**src/rtl/vga_seq_pkg.sv**
```systemverilog
// +----------------------------------------------------------------------------+
// | vga_seq_pkg: shared timing defaults, total helper, part names, envelope.   |
// | Rev 1.0                                                                    |
// +----------------------------------------------------------------------------+
`default_nettype none

package vga_seq_pkg;
  localparam int DEF_H_ACTIVE = 640;
  localparam int DEF_H_FP     = 16;
  localparam int DEF_H_SYNC   = 96;
  localparam int DEF_H_BP     = 48;
  localparam int DEF_V_ACTIVE = 480;
  localparam int DEF_V_FP     = 10;
  localparam int DEF_V_SYNC   = 2;
  localparam int DEF_V_BP     = 33;

  function automatic int calc_total(input int active, input int fp, input int sync, input int bp);
    return active + fp + sync + bp;
  endfunction

  localparam logic [2:0] PART_TITLE        = 3'd0;
  localparam logic [2:0] PART_PLASMA       = 3'd1;
  localparam logic [2:0] PART_BARS         = 3'd2;
  localparam logic [2:0] PART_STARS        = 3'd3;
  localparam logic [2:0] PART_ROTO         = 3'd4;
  localparam logic [2:0] PART_FIRE         = 3'd5;
  localparam logic [2:0] PART_SCROLL       = 3'd6;
  localparam logic [2:0] PART_TITLE_TUNNEL = 3'd7;

  localparam logic [4:0] ENV_TOP = 5'd31;
endpackage

`default_nettype wire

```
**src/rtl/vga_timing_core.sv**
```systemverilog
// +----------------------------------------------------------------------------+
// | vga_timing_core: h/v counters, stage-0 sync/display flags, frame markers.  |
// | Rev 1.0                                                                    |
// +----------------------------------------------------------------------------+
`default_nettype none

module vga_timing_core
  import vga_seq_pkg::*;
#(
  parameter int H_ACTIVE = DEF_H_ACTIVE,
  parameter int H_FP     = DEF_H_FP,
  parameter int H_SYNC   = DEF_H_SYNC,
  parameter int H_BP     = DEF_H_BP,
  parameter int V_ACTIVE = DEF_V_ACTIVE,
  parameter int V_FP     = DEF_V_FP,
  parameter int V_SYNC   = DEF_V_SYNC,
  parameter int V_BP     = DEF_V_BP,
  parameter int COORD_W  = 10
) (
  input  logic               clk,
  input  logic               rst_n,
  output logic [COORD_W-1:0] o_hpos,
  output logic [COORD_W-1:0] o_vpos,
  output logic               o_hsync_act,
  output logic               o_vsync_act,
  output logic               o_display_on,
  output logic               o_frame_start,
  output logic               o_frame_end
);
  localparam logic [COORD_W-1:0] C_H_LAST   = COORD_W'(calc_total(H_ACTIVE, H_FP, H_SYNC, H_BP) - 1);
  localparam logic [COORD_W-1:0] C_V_LAST   = COORD_W'(calc_total(V_ACTIVE, V_FP, V_SYNC, V_BP) - 1);
  localparam logic [COORD_W-1:0] C_H_ACT    = COORD_W'(H_ACTIVE);
  localparam logic [COORD_W-1:0] C_V_ACT    = COORD_W'(V_ACTIVE);
  localparam logic [COORD_W-1:0] C_HS_START = COORD_W'(H_ACTIVE + H_FP);
  localparam logic [COORD_W-1:0] C_HS_END   = COORD_W'(H_ACTIVE + H_FP + H_SYNC);
  localparam logic [COORD_W-1:0] C_VS_START = COORD_W'(V_ACTIVE + V_FP);
  localparam logic [COORD_W-1:0] C_VS_END   = COORD_W'(V_ACTIVE + V_FP + V_SYNC);

  logic [COORD_W-1:0] r_hpos;
  logic [COORD_W-1:0] r_vpos;
  logic               w_h_end;
  logic               w_v_end;

  assign w_h_end = (r_hpos == C_H_LAST);
  assign w_v_end = (r_vpos == C_V_LAST);

  always_ff @(posedge clk) begin
    if (!rst_n) begin
      r_hpos <= '0;
      r_vpos <= '0;
    end else if (w_h_end) begin
      r_hpos <= '0;
      r_vpos <= w_v_end ? '0 : r_vpos + COORD_W'(1);
    end else begin
      r_hpos <= r_hpos + COORD_W'(1);
    end
  end

  assign o_hpos        = r_hpos;
  assign o_vpos        = r_vpos;
  assign o_hsync_act   = (r_hpos >= C_HS_START) && (r_hpos < C_HS_END);
  assign o_vsync_act   = (r_vpos >= C_VS_START) && (r_vpos < C_VS_END);
  assign o_display_on  = (r_hpos < C_H_ACT) && (r_vpos < C_V_ACT);
  assign o_frame_start = (r_hpos == '0) && (r_vpos == '0);
  assign o_frame_end   = w_h_end && w_v_end;
endmodule

`default_nettype wire

```
**src/rtl/vga_demo_sequencer.sv**
```systemverilog
// +----------------------------------------------------------------------------+
// | vga_demo_sequencer: VGA timing, frame/part/beat sequencer, sync/RGB align. |
// | Optional macro VGA_SEQ_SCANLINE_EN halves colour on odd lines. Rev 1.0     |
// +----------------------------------------------------------------------------+
`default_nettype none

module vga_demo_sequencer
  import vga_seq_pkg::*;
#(
  parameter int H_ACTIVE = DEF_H_ACTIVE,
  parameter int H_FP     = DEF_H_FP,
  parameter int H_SYNC   = DEF_H_SYNC,
  parameter int H_BP     = DEF_H_BP,
  parameter int V_ACTIVE = DEF_V_ACTIVE,
  parameter int V_FP     = DEF_V_FP,
  parameter int V_SYNC   = DEF_V_SYNC,
  parameter int V_BP     = DEF_V_BP,
  parameter int SYNC_NEG = 1,
  parameter int COORD_W  = 10,
  parameter int BPC      = 2,
  parameter int FRAME_W  = 12,
  parameter int PART_W   = 3,
  parameter int PIPE     = 1
) (
  input  logic               clk,
  input  logic               rst_n,
  input  logic               pause,
  input  logic               step,
  input  logic               part_force_en,
  input  logic [PART_W-1:0]  part_force,
  input  logic [3*BPC-1:0]   rgb_in,
  output logic [COORD_W-1:0] hpos,
  output logic [COORD_W-1:0] vpos,
  output logic               display_on,
  output logic               frame_start,
  output logic [FRAME_W-1:0] frame,
  output logic [PART_W-1:0]  part,
  output logic [1:0]         beat_phase,
  output logic [4:0]         envelope,
  output logic               hsync_o,
  output logic               vsync_o,
  output logic [3*BPC-1:0]   rgb_o
);
  localparam int RGB_W = 3 * BPC;
`ifdef VGA_SEQ_SCANLINE_EN
  localparam int D_W = RGB_W + 4;
`else
  localparam int D_W = RGB_W + 3;
`endif

  logic               w_hs0;
  logic               w_vs0;
  logic               w_frame_end;
  logic [D_W-1:0]     w_s0;
  logic [D_W-1:0]     w_sn;
  logic [RGB_W-1:0]   w_rgb_vis;
  logic [RGB_W-1:0]   w_rgb_fin;
  logic               w_step_rise;
  logic               w_advance;
  logic               r_step_d;
  logic               r_step_lat;
  logic [FRAME_W-1:0] r_frame;

  vga_timing_core #(
    .H_ACTIVE (H_ACTIVE), .H_FP (H_FP), .H_SYNC (H_SYNC), .H_BP (H_BP),
    .V_ACTIVE (V_ACTIVE), .V_FP (V_FP), .V_SYNC (V_SYNC), .V_BP (V_BP),
    .COORD_W  (COORD_W)
  ) u_timing (
    .clk           (clk),
    .rst_n         (rst_n),
    .o_hpos        (hpos),
    .o_vpos        (vpos),
    .o_hsync_act   (w_hs0),
    .o_vsync_act   (w_vs0),
    .o_display_on  (display_on),
    .o_frame_start (frame_start),
    .o_frame_end   (w_frame_end)
  );

  // A step edge coinciding with frame end under pause still counts.
  assign w_step_rise = step & ~r_step_d;
  assign w_advance   = w_frame_end & (~pause | r_step_lat | w_step_rise);

  always_ff @(posedge clk) begin
    if (!rst_n) begin
      r_step_d   <= 1'b0;
      r_step_lat <= 1'b0;
      r_frame    <= '0;
    end else begin
      r_step_d <= step;
      if (!pause)
        r_step_lat <= 1'b0;
      else if (w_advance)
        r_step_lat <= 1'b0;
      else if (w_step_rise)
        r_step_lat <= 1'b1;
      if (w_advance)
        r_frame <= r_frame + FRAME_W'(1);
    end
  end

  assign frame      = r_frame;
  assign part       = part_force_en ? part_force : r_frame[FRAME_W-1 -: PART_W];
  assign beat_phase = r_frame[5:4];
  assign envelope   = ENV_TOP - {r_frame[3:0], 1'b0};

`ifdef VGA_SEQ_SCANLINE_EN
  assign w_s0 = {vpos[0], w_hs0, w_vs0, display_on, rgb_in};
`else
  assign w_s0 = {w_hs0, w_vs0, display_on, rgb_in};
`endif

  generate
    if (PIPE == 0) begin : g_pipe_comb
      assign w_sn = w_s0;
    end else begin : g_pipe_reg
      logic [D_W-1:0] r_pipe [PIPE];
      always_ff @(posedge clk) begin
        if (!rst_n) begin
          for (int i = 0; i < PIPE; i++) r_pipe[i] <= '0;
        end else begin
          r_pipe[0] <= w_s0;
          for (int i = 1; i < PIPE; i++) r_pipe[i] <= r_pipe[i-1];
        end
      end
      assign w_sn = r_pipe[PIPE-1];
    end
  endgenerate

  assign w_rgb_vis = w_sn[RGB_W] ? w_sn[RGB_W-1:0] : '0;

`ifdef VGA_SEQ_SCANLINE_EN
  always_comb begin
    w_rgb_fin = w_rgb_vis;
    if (w_sn[RGB_W+3]) begin
      for (int c = 0; c < 3; c++)
        w_rgb_fin[c*BPC +: BPC] = w_rgb_vis[c*BPC +: BPC] >> 1;
    end
  end
`else
  assign w_rgb_fin = w_rgb_vis;
`endif

  // Gating with rst_n keeps pins quiet during reset even when PIPE is 0.
  assign hsync_o = (rst_n & w_sn[RGB_W+2]) ^ (SYNC_NEG != 0);
  assign vsync_o = (rst_n & w_sn[RGB_W+1]) ^ (SYNC_NEG != 0);
  assign rgb_o   = rst_n ? w_rgb_fin : '0;
endmodule

`default_nettype wire

```
**config.mk**
```make
export PLATFORM = ihp-sg13g2
export DESIGN_NAME = vga_demo_sequencer
export DESIGN_NICKNAME = d
export VERILOG_FILES = /design/src/rtl/vga_seq_pkg.sv /design/src/rtl/vga_timing_core.sv /design/src/rtl/vga_demo_sequencer.sv
export SDC_FILE = /design/constraint.sdc
export NUM_CORES = 1
export LEC_CHECK = 0
export ABC_AREA = 0
export ABC_CLOCK_PERIOD_IN_PS = 1400
export BUFFER_PORTS_ARGS = -buffer_cell sg13g2_buf_2
export CAP_MARGIN = 30
export CORE_ASPECT_RATIO = 1.2
export CORE_MARGIN = 20
export CORE_UTILIZATION = 45
export CTS_CLUSTER_SIZE = 6
export DETAILED_ROUTE_END_ITERATION = 7
export GPL_TIMING_DRIVEN = 0
export HOLD_SLACK_MARGIN = 0.06
export PLACE_DENSITY = 0.71
export SLEW_MARGIN = 20
export SYNTH_ARGS = -nofsm -noshare
export SYNTH_HDL_FRONTEND = slang
export SYNTH_SLANG_ARGS = --single-unit
```
**constraint.sdc**
```tcl
create_clock -name clk -period 1.4 [get_ports clk]
set_input_delay 0.28 -clock clk [delete_from_list [all_inputs] [get_ports clk]]
set_output_delay 0.28 -clock clk [all_outputs]
set_load 0.02 [all_outputs]
```
==> impl_results.md, run 1 <==
* Final non-filler cell total at 367
* Maxcap violations at 0
* Hold buffer count at cts at 0
* Area contributors post-synth: dfrbpq_1, and2_1, nor2_1, xor2_1, xnor2_1
* Area occupied by registers at approximately 2100 sq um
* Cell-by-cell trace of the critical path: nor3_2 -> nand4_1 -> nor4_1 -> buf_2
* Initial Util at 46.8%
* Worst EP required at 1.12 ns
* Max VDD drop at 5.34 mV
* # setup viols final at 0
* Status: finished, final reports clean
* WP data arrival at 1.08 ns
* Vias per cell at 5.02
* Post-DRT Antenna Nets at 0
* All-Layer GR Usage at 5.98%
* Yosys top cell by area: dfrbpq_1
* DR vias at between 1500 and 2000
* Slew margin rel. at between 90% and 100%
* Worst skew pair latency at 0.24 ns
* Leak at 0.216 uW
* Power, Total at 2330 uW
* CP Buf/Inv Count at 1
* Initial antenna violation count at 0
* Syn avg cell area at 17.7 sq um
* Yosys cell types at 28
* Min-delay src: rgb_in[4]
* Yosys warns at 1
* Slowest stage cell, crit path: dfrbpq_2
* Critical path class: register to output port
* CTS tree: built
* Critical Path Max Stage Delay at 0.21 ns
* Final Net Count at 378
* Root buffer cell: buf_4
* HPWL Detailed at ~5800 um
* Post-layout min period at 1.36 ns
* Global route overflow at 0
* Port bufs at 63
* Initial DRC count at 96
* Max Slew Vio Count at 0
* Row cnt at 26
* CP endpoint kind: output port
* Power per Cell Area at 446 nW/um^2
* # DRC at 0
* Max-fanout violation count at 0
* I/O Pins at 66
* Critical path peak fanout at 6
* Share of cells above drive strength 1 at 26.7%
* Per-cell routed wire length at 21.0 um
* Fin. Hold Viols at 0
* Seq cells post-synth at 43
* Synth Cell Area at 3890 sq um
* Clock net sink count at 43
* Crit start category: register
* Die width at between 100 and 150 um
* Unrepaired setup endpoints after global routing: yes
* Die area at ~18000 sq um
* CP Launch Point: u_timing.o_hpos[5]
* Delay-heaviest family, CP: simple AND/OR/NAND/NOR gates
* Die height at 142 um
* Crit share post-route at between 90% and 100%
* Cells after Synth at 220
* Filler cells at 457
* Seq/Total Area, Yosys at 54.2%
* Number of global-route vias before repair at between 1500 and 2000
* Synth top area share at 54.2%
* Clk slew on worst S/H paths at 0.04 ns
* TritonRoute pass-1 iters at 4
* Largest net degree at the start of global routing at 9
* Core box area at just over 8000 sq um
* N_diodes at 0
* H-tree depth at 3
* Area occupied by multi-input gates at 1690 sq um
* Maximum clock frequency at 0.737 GHz
* Fin Clk Skew at 0.00398 ns
* Post-Route WL at 7710 um
* Cells after DPL at between 300 and 400
* Commonest non-fill, non-tap cell in the layout: buf_2
* Num CTS Buffers at 9
* Clock Tree Buf Depth at 2
* First-pass GRT wire length at roughly 11000 um
* Slew at the pin with the worst max-slew slack at 0.187 ns
* Area growth, synth to finish at 34.1%
* Most used DFF post-synth: dfrbpq_1
* Worst R2R Start: u_timing.o_vpos[5]
* Hold/Removal Path Class: input pin to register
* Tapcells at 0
* Final weighted congestion in routability-driven placement at 0.523
* Most frequent cells in the layout: buf_2, tiehi, buf_1
==> final timing paths <==
path                             end  slack [ns]  cells after the start
max                      frame_start        0.04                      4
min          g_pipe_reg.r_pipe[0][4]        0.19                      2
max reg2reg                 frame[5]        0.05                      7
min reg2reg               r_step_lat        0.33                      2
==> routing by layer <==
layer | global-route usage [%] | wire [um] | up-vias
Metal1 | - | - | 1030
Metal2 | 16.2 | 4300 | 797
Metal3 | 8.77 | 3300 | 17
Metal4 | 0 | 108 | 0
Metal5 | 0 | 0 | -
==> per-stage QoR <==
stage | utilization (%) | cell area, sq um | hold slack, ns | setup TNS (ns) | setup WS [ns]
after floorplan | - | 4200 | 0.303 | 0 | 0.141
after global placement | 57.5 | 4770 | 0.312 | 0 | 0.0931
after detailed placement | 57.9 | 4810 | 0.322 | -0.556 | -0.0769
after CTS | 60.1 | 4990 | 0.186 | 0 | 0.000595
after global routing | 62.8 | 5210 | 0.176 | -0.0698 | -0.0209
final | 62.8 | 5210 | 0.193 | 0 | 0.0428
==> cells by family (layout without fill, tap and decap cells) <==
family / count (synthesis) / in the layout / synth area share, %
compound gates: 22 / 22 / 5.23
xor+xnor: 20 / 20 / 7.47
buf+inv: 17 / 121 / 3.50
flops: 43 / 43 / 54.2
mux: 4 / 4 / 1.87
other cells: 1 / 44 / 0.187
simple gates: 113 / 113 / 27.6
==> where the power goes <==
| group | switching [uW] | total, uW | internal (uW) |
|---|---|---|---|
| logic | 60.4 | 105 | 44.6 |
| clock network | 285 | 532 | 247 |
| registers | 8.34 | 1690 | 1680 |
==> Yosys cell counts (7+ instances only) <==
master,count
and2_1,22
inv_1,7
buf_1,7
dfrbpq_1,43
nand3_1,10
nor2_1,25
o21ai_1,10
xor2_1,12
nand2_1,14
nand4_1,8
xnor2_1,8
a21oi_1,11
or3_1,9
==> repair_timing <==
item | in CTS | in global routing
cloned | 0 | 0
endpoints found under the setup margin | 14 | 12
setup buffers | 0 | 22
pin swaps | 1 | 9
resized for setup | 8 | 15
==> registers in the layout, summed over array words and instances (netlist names) <==
register	cells
frame	12
u_timing.o_hpos	10
u_timing.o_vpos	10
g_pipe_reg.r_pipe	9
r_step_d	1
r_step_lat	1
==> area by class of cell <==
| class | instances | share of cell area (%) |
|---|---|---|
| tie | 44 | 6.13 |
| buffer | 10 | 1.88 |
| inverter | 7 | 0.731 |
| sequential | 43 | 40.9 |
| timing repair buffer | 90 | 15.0 |
| multi-input combinational | 159 | 32.3 |
| clock buffer | 9 | 2.51 |
| clock inverter | 5 | 0.522 |
Note: power is estimated with default switching activity, not from simulation.
==> run 2: changes to the inputs <==
RECOVER_POWER = 100   (was not set)
SKIP_CTS_REPAIR_TIMING = 1   (was not set)
==> impl_results.md, run 2 (same netlist as run 1, synthesis figures left out) <==
* Share of cells above drive strength 1 at 26.7%
* Die area at 17700 sq um
* Fin. Hold Viols at 0
* GR Util Metal4 at 0%
* Final Net Count at ~370
* Area occupied by registers at 2130 sq um
* All-Layer GR Usage at 5.97%
* Worst EP required at about 1.5 ns
* Fin worst setup slack at between 0.05 and 0.06 ns
* Core box area at between 8000 and 9000 sq um
* Critical Path Max Stage Delay at 0.23 ns
* Number of global-route vias before repair at 1812
* Slew at the pin with the worst max-slew slack at slightly below 0.2 ns
* Power per Cell Area at 451 nW/um^2
* Grt Metal2 use at 16.1%
* Most frequent cells in the layout: buf_2, tiehi, dfrbpq_1
* First-pass GRT wire length at 11500 um
* Num CTS Buffers at 9
* Setup TNS at 0 ns
* Crit start category: register
* Fin Clk Skew at about 0.0043 ns
* Delay-heaviest family, CP: simple AND/OR/NAND/NOR gates
* Clk slew on worst S/H paths at 0.05 ns
* Clock net sink count at 43
* Max VDD drop at 5.35 mV
* Tapcells at 0
* Per-cell routed wire length at 20.9 um
* Port bufs at 63
* Post-Route WL at between 7000 and 8000 um
* Slew margin rel. at 92.3%
* Max-fanout violation count at 0
* Metal4 wire len at 86 um
* Commonest non-fill, non-tap cell in the layout: buf_2
* Unrepaired setup endpoints after global routing: yes
* Die width at approximately 120 um
* Area occupied by multi-input gates at roughly 1700 sq um
* DR WL Metal3 at 3240 um
* Metal2 WL at 4210 um
* Worst skew pair latency at ~0.24 ns
* # DRC at 0
* Initial DRC count at 84
* Worst setup endpoint: frame[5]
* Post-layout min period at 1.35 ns
* Area growth, synth to finish at 32.5%
* H-tree depth at 3
* Max reg flops at 12
* Hold/Removal Path Class: input pin to register
* Final Cell Area at around 5000 sq um
* Final weighted congestion in routability-driven placement at 0.523
* Vias per cell at slightly above 5
* Worst R2R End: frame[5]
* HPWL Detailed at 5770 um
* Power, Total at 2320 uW
* WP data arrival at 1.45 ns
* Die height at approximately 140 um
* Initial Util at 46.8%
* Worst R2R Start: u_timing.o_vpos[5]
* CP endpoint kind: register
* GR peak layer: Metal2
* Maxcap violations at 0
* Placed inst area at 4810 sq um
* Global route overflow at 0
* Filler cells at 463
* Largest net degree at the start of global routing at 9
* Row cnt at 26
* Pre-CTS setup slack at -0.0769 ns
* Critical path peak fanout at 6
* Global Route Metal3 Usage at 8.79%
* Root buffer cell: buf_4
* Fin util at 62.1%
* Initial antenna violation count at 0
* TritonRoute pass-1 iters at 4
* # setup viols final at 0
* Slowest stage cell, crit path: or4_1
* N_diodes at 0
* Crit share post-route at a little over nine tenths
* Reg2Reg Depth at 7
* Max Slew Vio Count at 0
* I/O Pins at 66
* Maximum clock frequency at 0.742 GHz
* Post-DRT Antenna Nets at 0
* Cell-by-cell trace of the critical path: or4_1 -> nor3_2 -> nand4_1 -> buf_4 -> buf_1 -> or3_1 -> a21oi_1
* Status: finished, final reports clean
* CP Buf/Inv Count at 2
* Leak at 0.218 uW
* CP Launch Point: u_timing.o_vpos[5]
* CTS tree: built
* Critical path class: register to register
* Clock Tree Buf Depth at 2
* DR vias at 1811
* Critical path depth at 7
* Flop2flop setup slack at 0.05 ns
run 2: changes by cell type in the layout (fill, tap and decap cells not counted), sizes merged:
cell  delta
buf      -7
run 2: metal layers:
| metal | vias to the layer above | part of all wire, % |
|---|---|---|
| Metal2 | 776 | 56 |
| Metal5 | - | 0 |
| Metal4 | 0 | 1.1 |
| Metal1 | 1018 | - |
| Metal3 | 17 | 43 |
run 2: how the worst min path moves through the flow:
stage	endpoint	from	slack, ns	cells after the start
after floorplan	r_step_lat	r_step_lat	0.30	2
after global placement	frame[11]	frame[11]	0.31	2
after detailed placement	frame[8]	frame[8]	0.32	2
after CTS	g_pipe_reg.r_pipe[0][4]	rgb_in[4]	0.19	2
after global routing	g_pipe_reg.r_pipe[0][2]	rgb_in[2]	0.18	2
final	g_pipe_reg.r_pipe[0][4]	rgb_in[4]	0.20	2
run 2: cell type report:
cell class | count | share of cell area [%]
Sequential cell | 43 | 41.3
Multi-Input combinational cell | 159 | 32.7
Timing Repair Buffer | 83 | 14.1
Tie cell | 44 | 6.20
Clock buffer | 9 | 2.54
Buffer | 10 | 1.90
Inverter | 7 | 0.739
Clock inverter | 5 | 0.528
run 2: report_power, final:
group,internal [uW],switching (uW)
Clock,247,284
Sequential,1680,8.37
Combinational,44.5,60.1
Total,1970,352
run 2: worst reg2reg max path: stages (launching register included):
cell	delay, ns
dfrbpq_2	0.21
or4_1	0.23
nor3_2	0.14
nand4_1	0.15
buf_4	0.11
buf_1	0.12
or3_1	0.17
a21oi_1	0.09
run 2: through the flow:
stage	hold slack, ns	cells
floorplan	0.303	263
global placement	0.312	326
global route	0.176	360
CTS	0.186	345
finish	0.195	360
detailed placement	0.322	331
==> run 3: changes to the inputs <==
PLACE_DENSITY = 0.7   (was 0.71)
SYNTH_HIERARCHICAL = 1   (was not set)
==> impl_results.md, run 3 <==
* WP data arrival at 1.75 ns
* I/O Pins at 66
* Area contributors post-synth: dfrbpq_1, and2_1, mux2_1, o21ai_1, nor2_1
* Yosys warns at 4
* Per-cell routed wire length at 22.1 um
* Hold_ws at approximately 0.21 ns
* # setup viols final at 13
* Leak at approximately 0.23 uW
* Post-layout min period at 1.65 ns
* Count leader, synth: dfrbpq_1
* First-pass GRT wire length at roughly 13000 um
* Final weighted congestion in routability-driven placement at 0.502
* Hold/Removal Path Class: input pin to register
* Area growth, synth to finish at 34.4%
* Synth top area share at between 50% and 60%
* Fin. Hold Viols at 0
* Critical path peak fanout at 8
* Post-DRT Antenna Nets at 0
* Hold Path Stages at 2
* Maximum clock frequency at approximately 0.61 GHz
* Number of global-route vias before repair at 2051
* Filler cells at 497
* H-tree depth at 3
* Initial antenna violation count at 0
* Power per Cell Area at 417 nW/um^2
* Max reg flops at 12
* Status: finished with violations
* Seq/Total Area, Yosys at about 50%
* Vias per cell at 5.26
* Critical path class: register to register
* Synth top cells by count: dfrbpq_1, and2_1, nor2_1
* Final Cell Area at 5640 sq um
* Tapcells at 0
* Final Net Count at roughly 420
* Crit start category: register
* N_diodes at 0
* Most used DFF post-synth: dfrbpq_1
* Slew margin rel. at around nine tenths
* CP endpoint kind: register
* Max Slew Vio Count at 0
* Violated checks: negative setup slack
* Worst skew pair latency at ~0.23 ns
* Share of cells above drive strength 1 at 26.3%
* Fin Clk Skew at 0.00587 ns
* Maxcap violations at 0
* Placed inst area at 5150 sq um
* Clock Tree Buf Depth at 2
* Fin worst setup slack at -0.248 ns
* All-Layer GR Usage at under 10%
* Most frequent cells in the layout: buf_2, tiehi, buf_1
* Worst EP required at 1.51 ns
* Max-fanout violation count at 0
* Initial Util at 46.8%
* Pre-CTS setup slack at -0.668 ns
* TritonRoute pass-1 iters at 4
* CTS tree: built
* Yosys top cell by area: dfrbpq_1
* Unrepaired setup endpoints after global routing: yes
* Commonest non-fill, non-tap cell in the layout: buf_2
* Post-Route WL at 8990 um
* Die width at 128 um
* Cells after Synth at 252
* Root buffer cell: buf_4
* Area occupied by registers at 2120 sq um
* Area occupied by multi-input gates at 1950 sq um
* Fin util at 62.9%
* Yosys cell types at 31
* DR vias at roughly 2100
* Setup TNS at -2.27 ns
* Die height at 146 um
* Global route overflow at 0
* Crit share post-route at 118%
* HPWL Detailed at 6570 um
* Die area at ~19000 sq um
* Num CTS Buffers at 9
* Row cnt at 27
* Seq cells post-synth at 43
* Largest net degree at the start of global routing at 9
* Port bufs at 64
* Syn avg cell area at 16.6 sq um
* Core box area at 8960 sq um
* Max VDD drop at 4.56 mV
* Reg2Reg Depth at 12
* Synth Cell Area at 4190 sq um
* # DRC at 0
* Clock net sink count at 43
* Clk slew on worst S/H paths at 0.05 ns
* Initial DRC count at 105
* Slew at the pin with the worst max-slew slack at 0.237 ns
run 3: worst max-delay path: stages, from the launching register on:
cell and delay (ns):
dfrbpq_2 0.20, and4_1 0.20, buf_8 0.10, nand4_1 0.12, buf_4 0.12, buf_16 0.07
nor2_2 0.09, and4_1 0.15, o21ai_1 0.08, buf_4 0.10, buf_8 0.08, or3_1 0.14
a21oi_1 0.06
run 3: final cells by class:
type | instances | area share (%)
buffer | 10 | 1.80
clock buffer | 11 | 2.58
clock inverter | 5 | 0.483
inverter | 12 | 1.16
multi-input combinational | 184 | 34.6
sequential | 43 | 37.6
tie | 44 | 5.67
timing repair buffer | 98 | 16.1
run 3: per-layer routing:
layer	wire, um	global-route usage (%)
Metal4	330	0
Metal3	3640	9.30
Metal2	5020	16.4
Metal5	0	0
run 3: final timing paths:
kind | from | to | slack (ns)
worst min-delay path | rgb_in[2] | g_pipe_reg.r_pipe[0][2] | 0.21
worst min register to register | r_step_lat | r_step_lat | 0.32
worst max-delay path | u_timing/o_hpos[2] | frame[8] | -0.25
worst max register to register | u_timing/o_hpos[2] | frame[8] | -0.25
run 3: through the flow:
step,std cells,power [uW]
after floorplan,294,1770
after global placement,358,1810
after detailed placement,366,1820
after CTS,382,2360
after global routing,407,2430
final,407,2350
run 3: where the power goes:
| part | internal (uW) | switching [uW] | total [uW] |
|---|---|---|---|
| Sequential | 1680 | 5.07 | 1680 |
| Clock | 263 | 285 | 548 |
| Combinational | 47.7 | 72.3 | 120 |
run 3: logic make-up (layout without fill, tap and decap cells):
kind of cell | count (synthesis) | after routing | share of synthesized area [%]
compound gates | 36 | 36 | 7.96
simple gates | 127 | 127 | 28.8
mux | 10 | 10 | 4.33
other cells | 2 | 44 | 0.346
flops | 43 | 43 | 50.2
buf+inv | 23 | 136 | 4.54
xor+xnor | 11 | 11 | 3.81
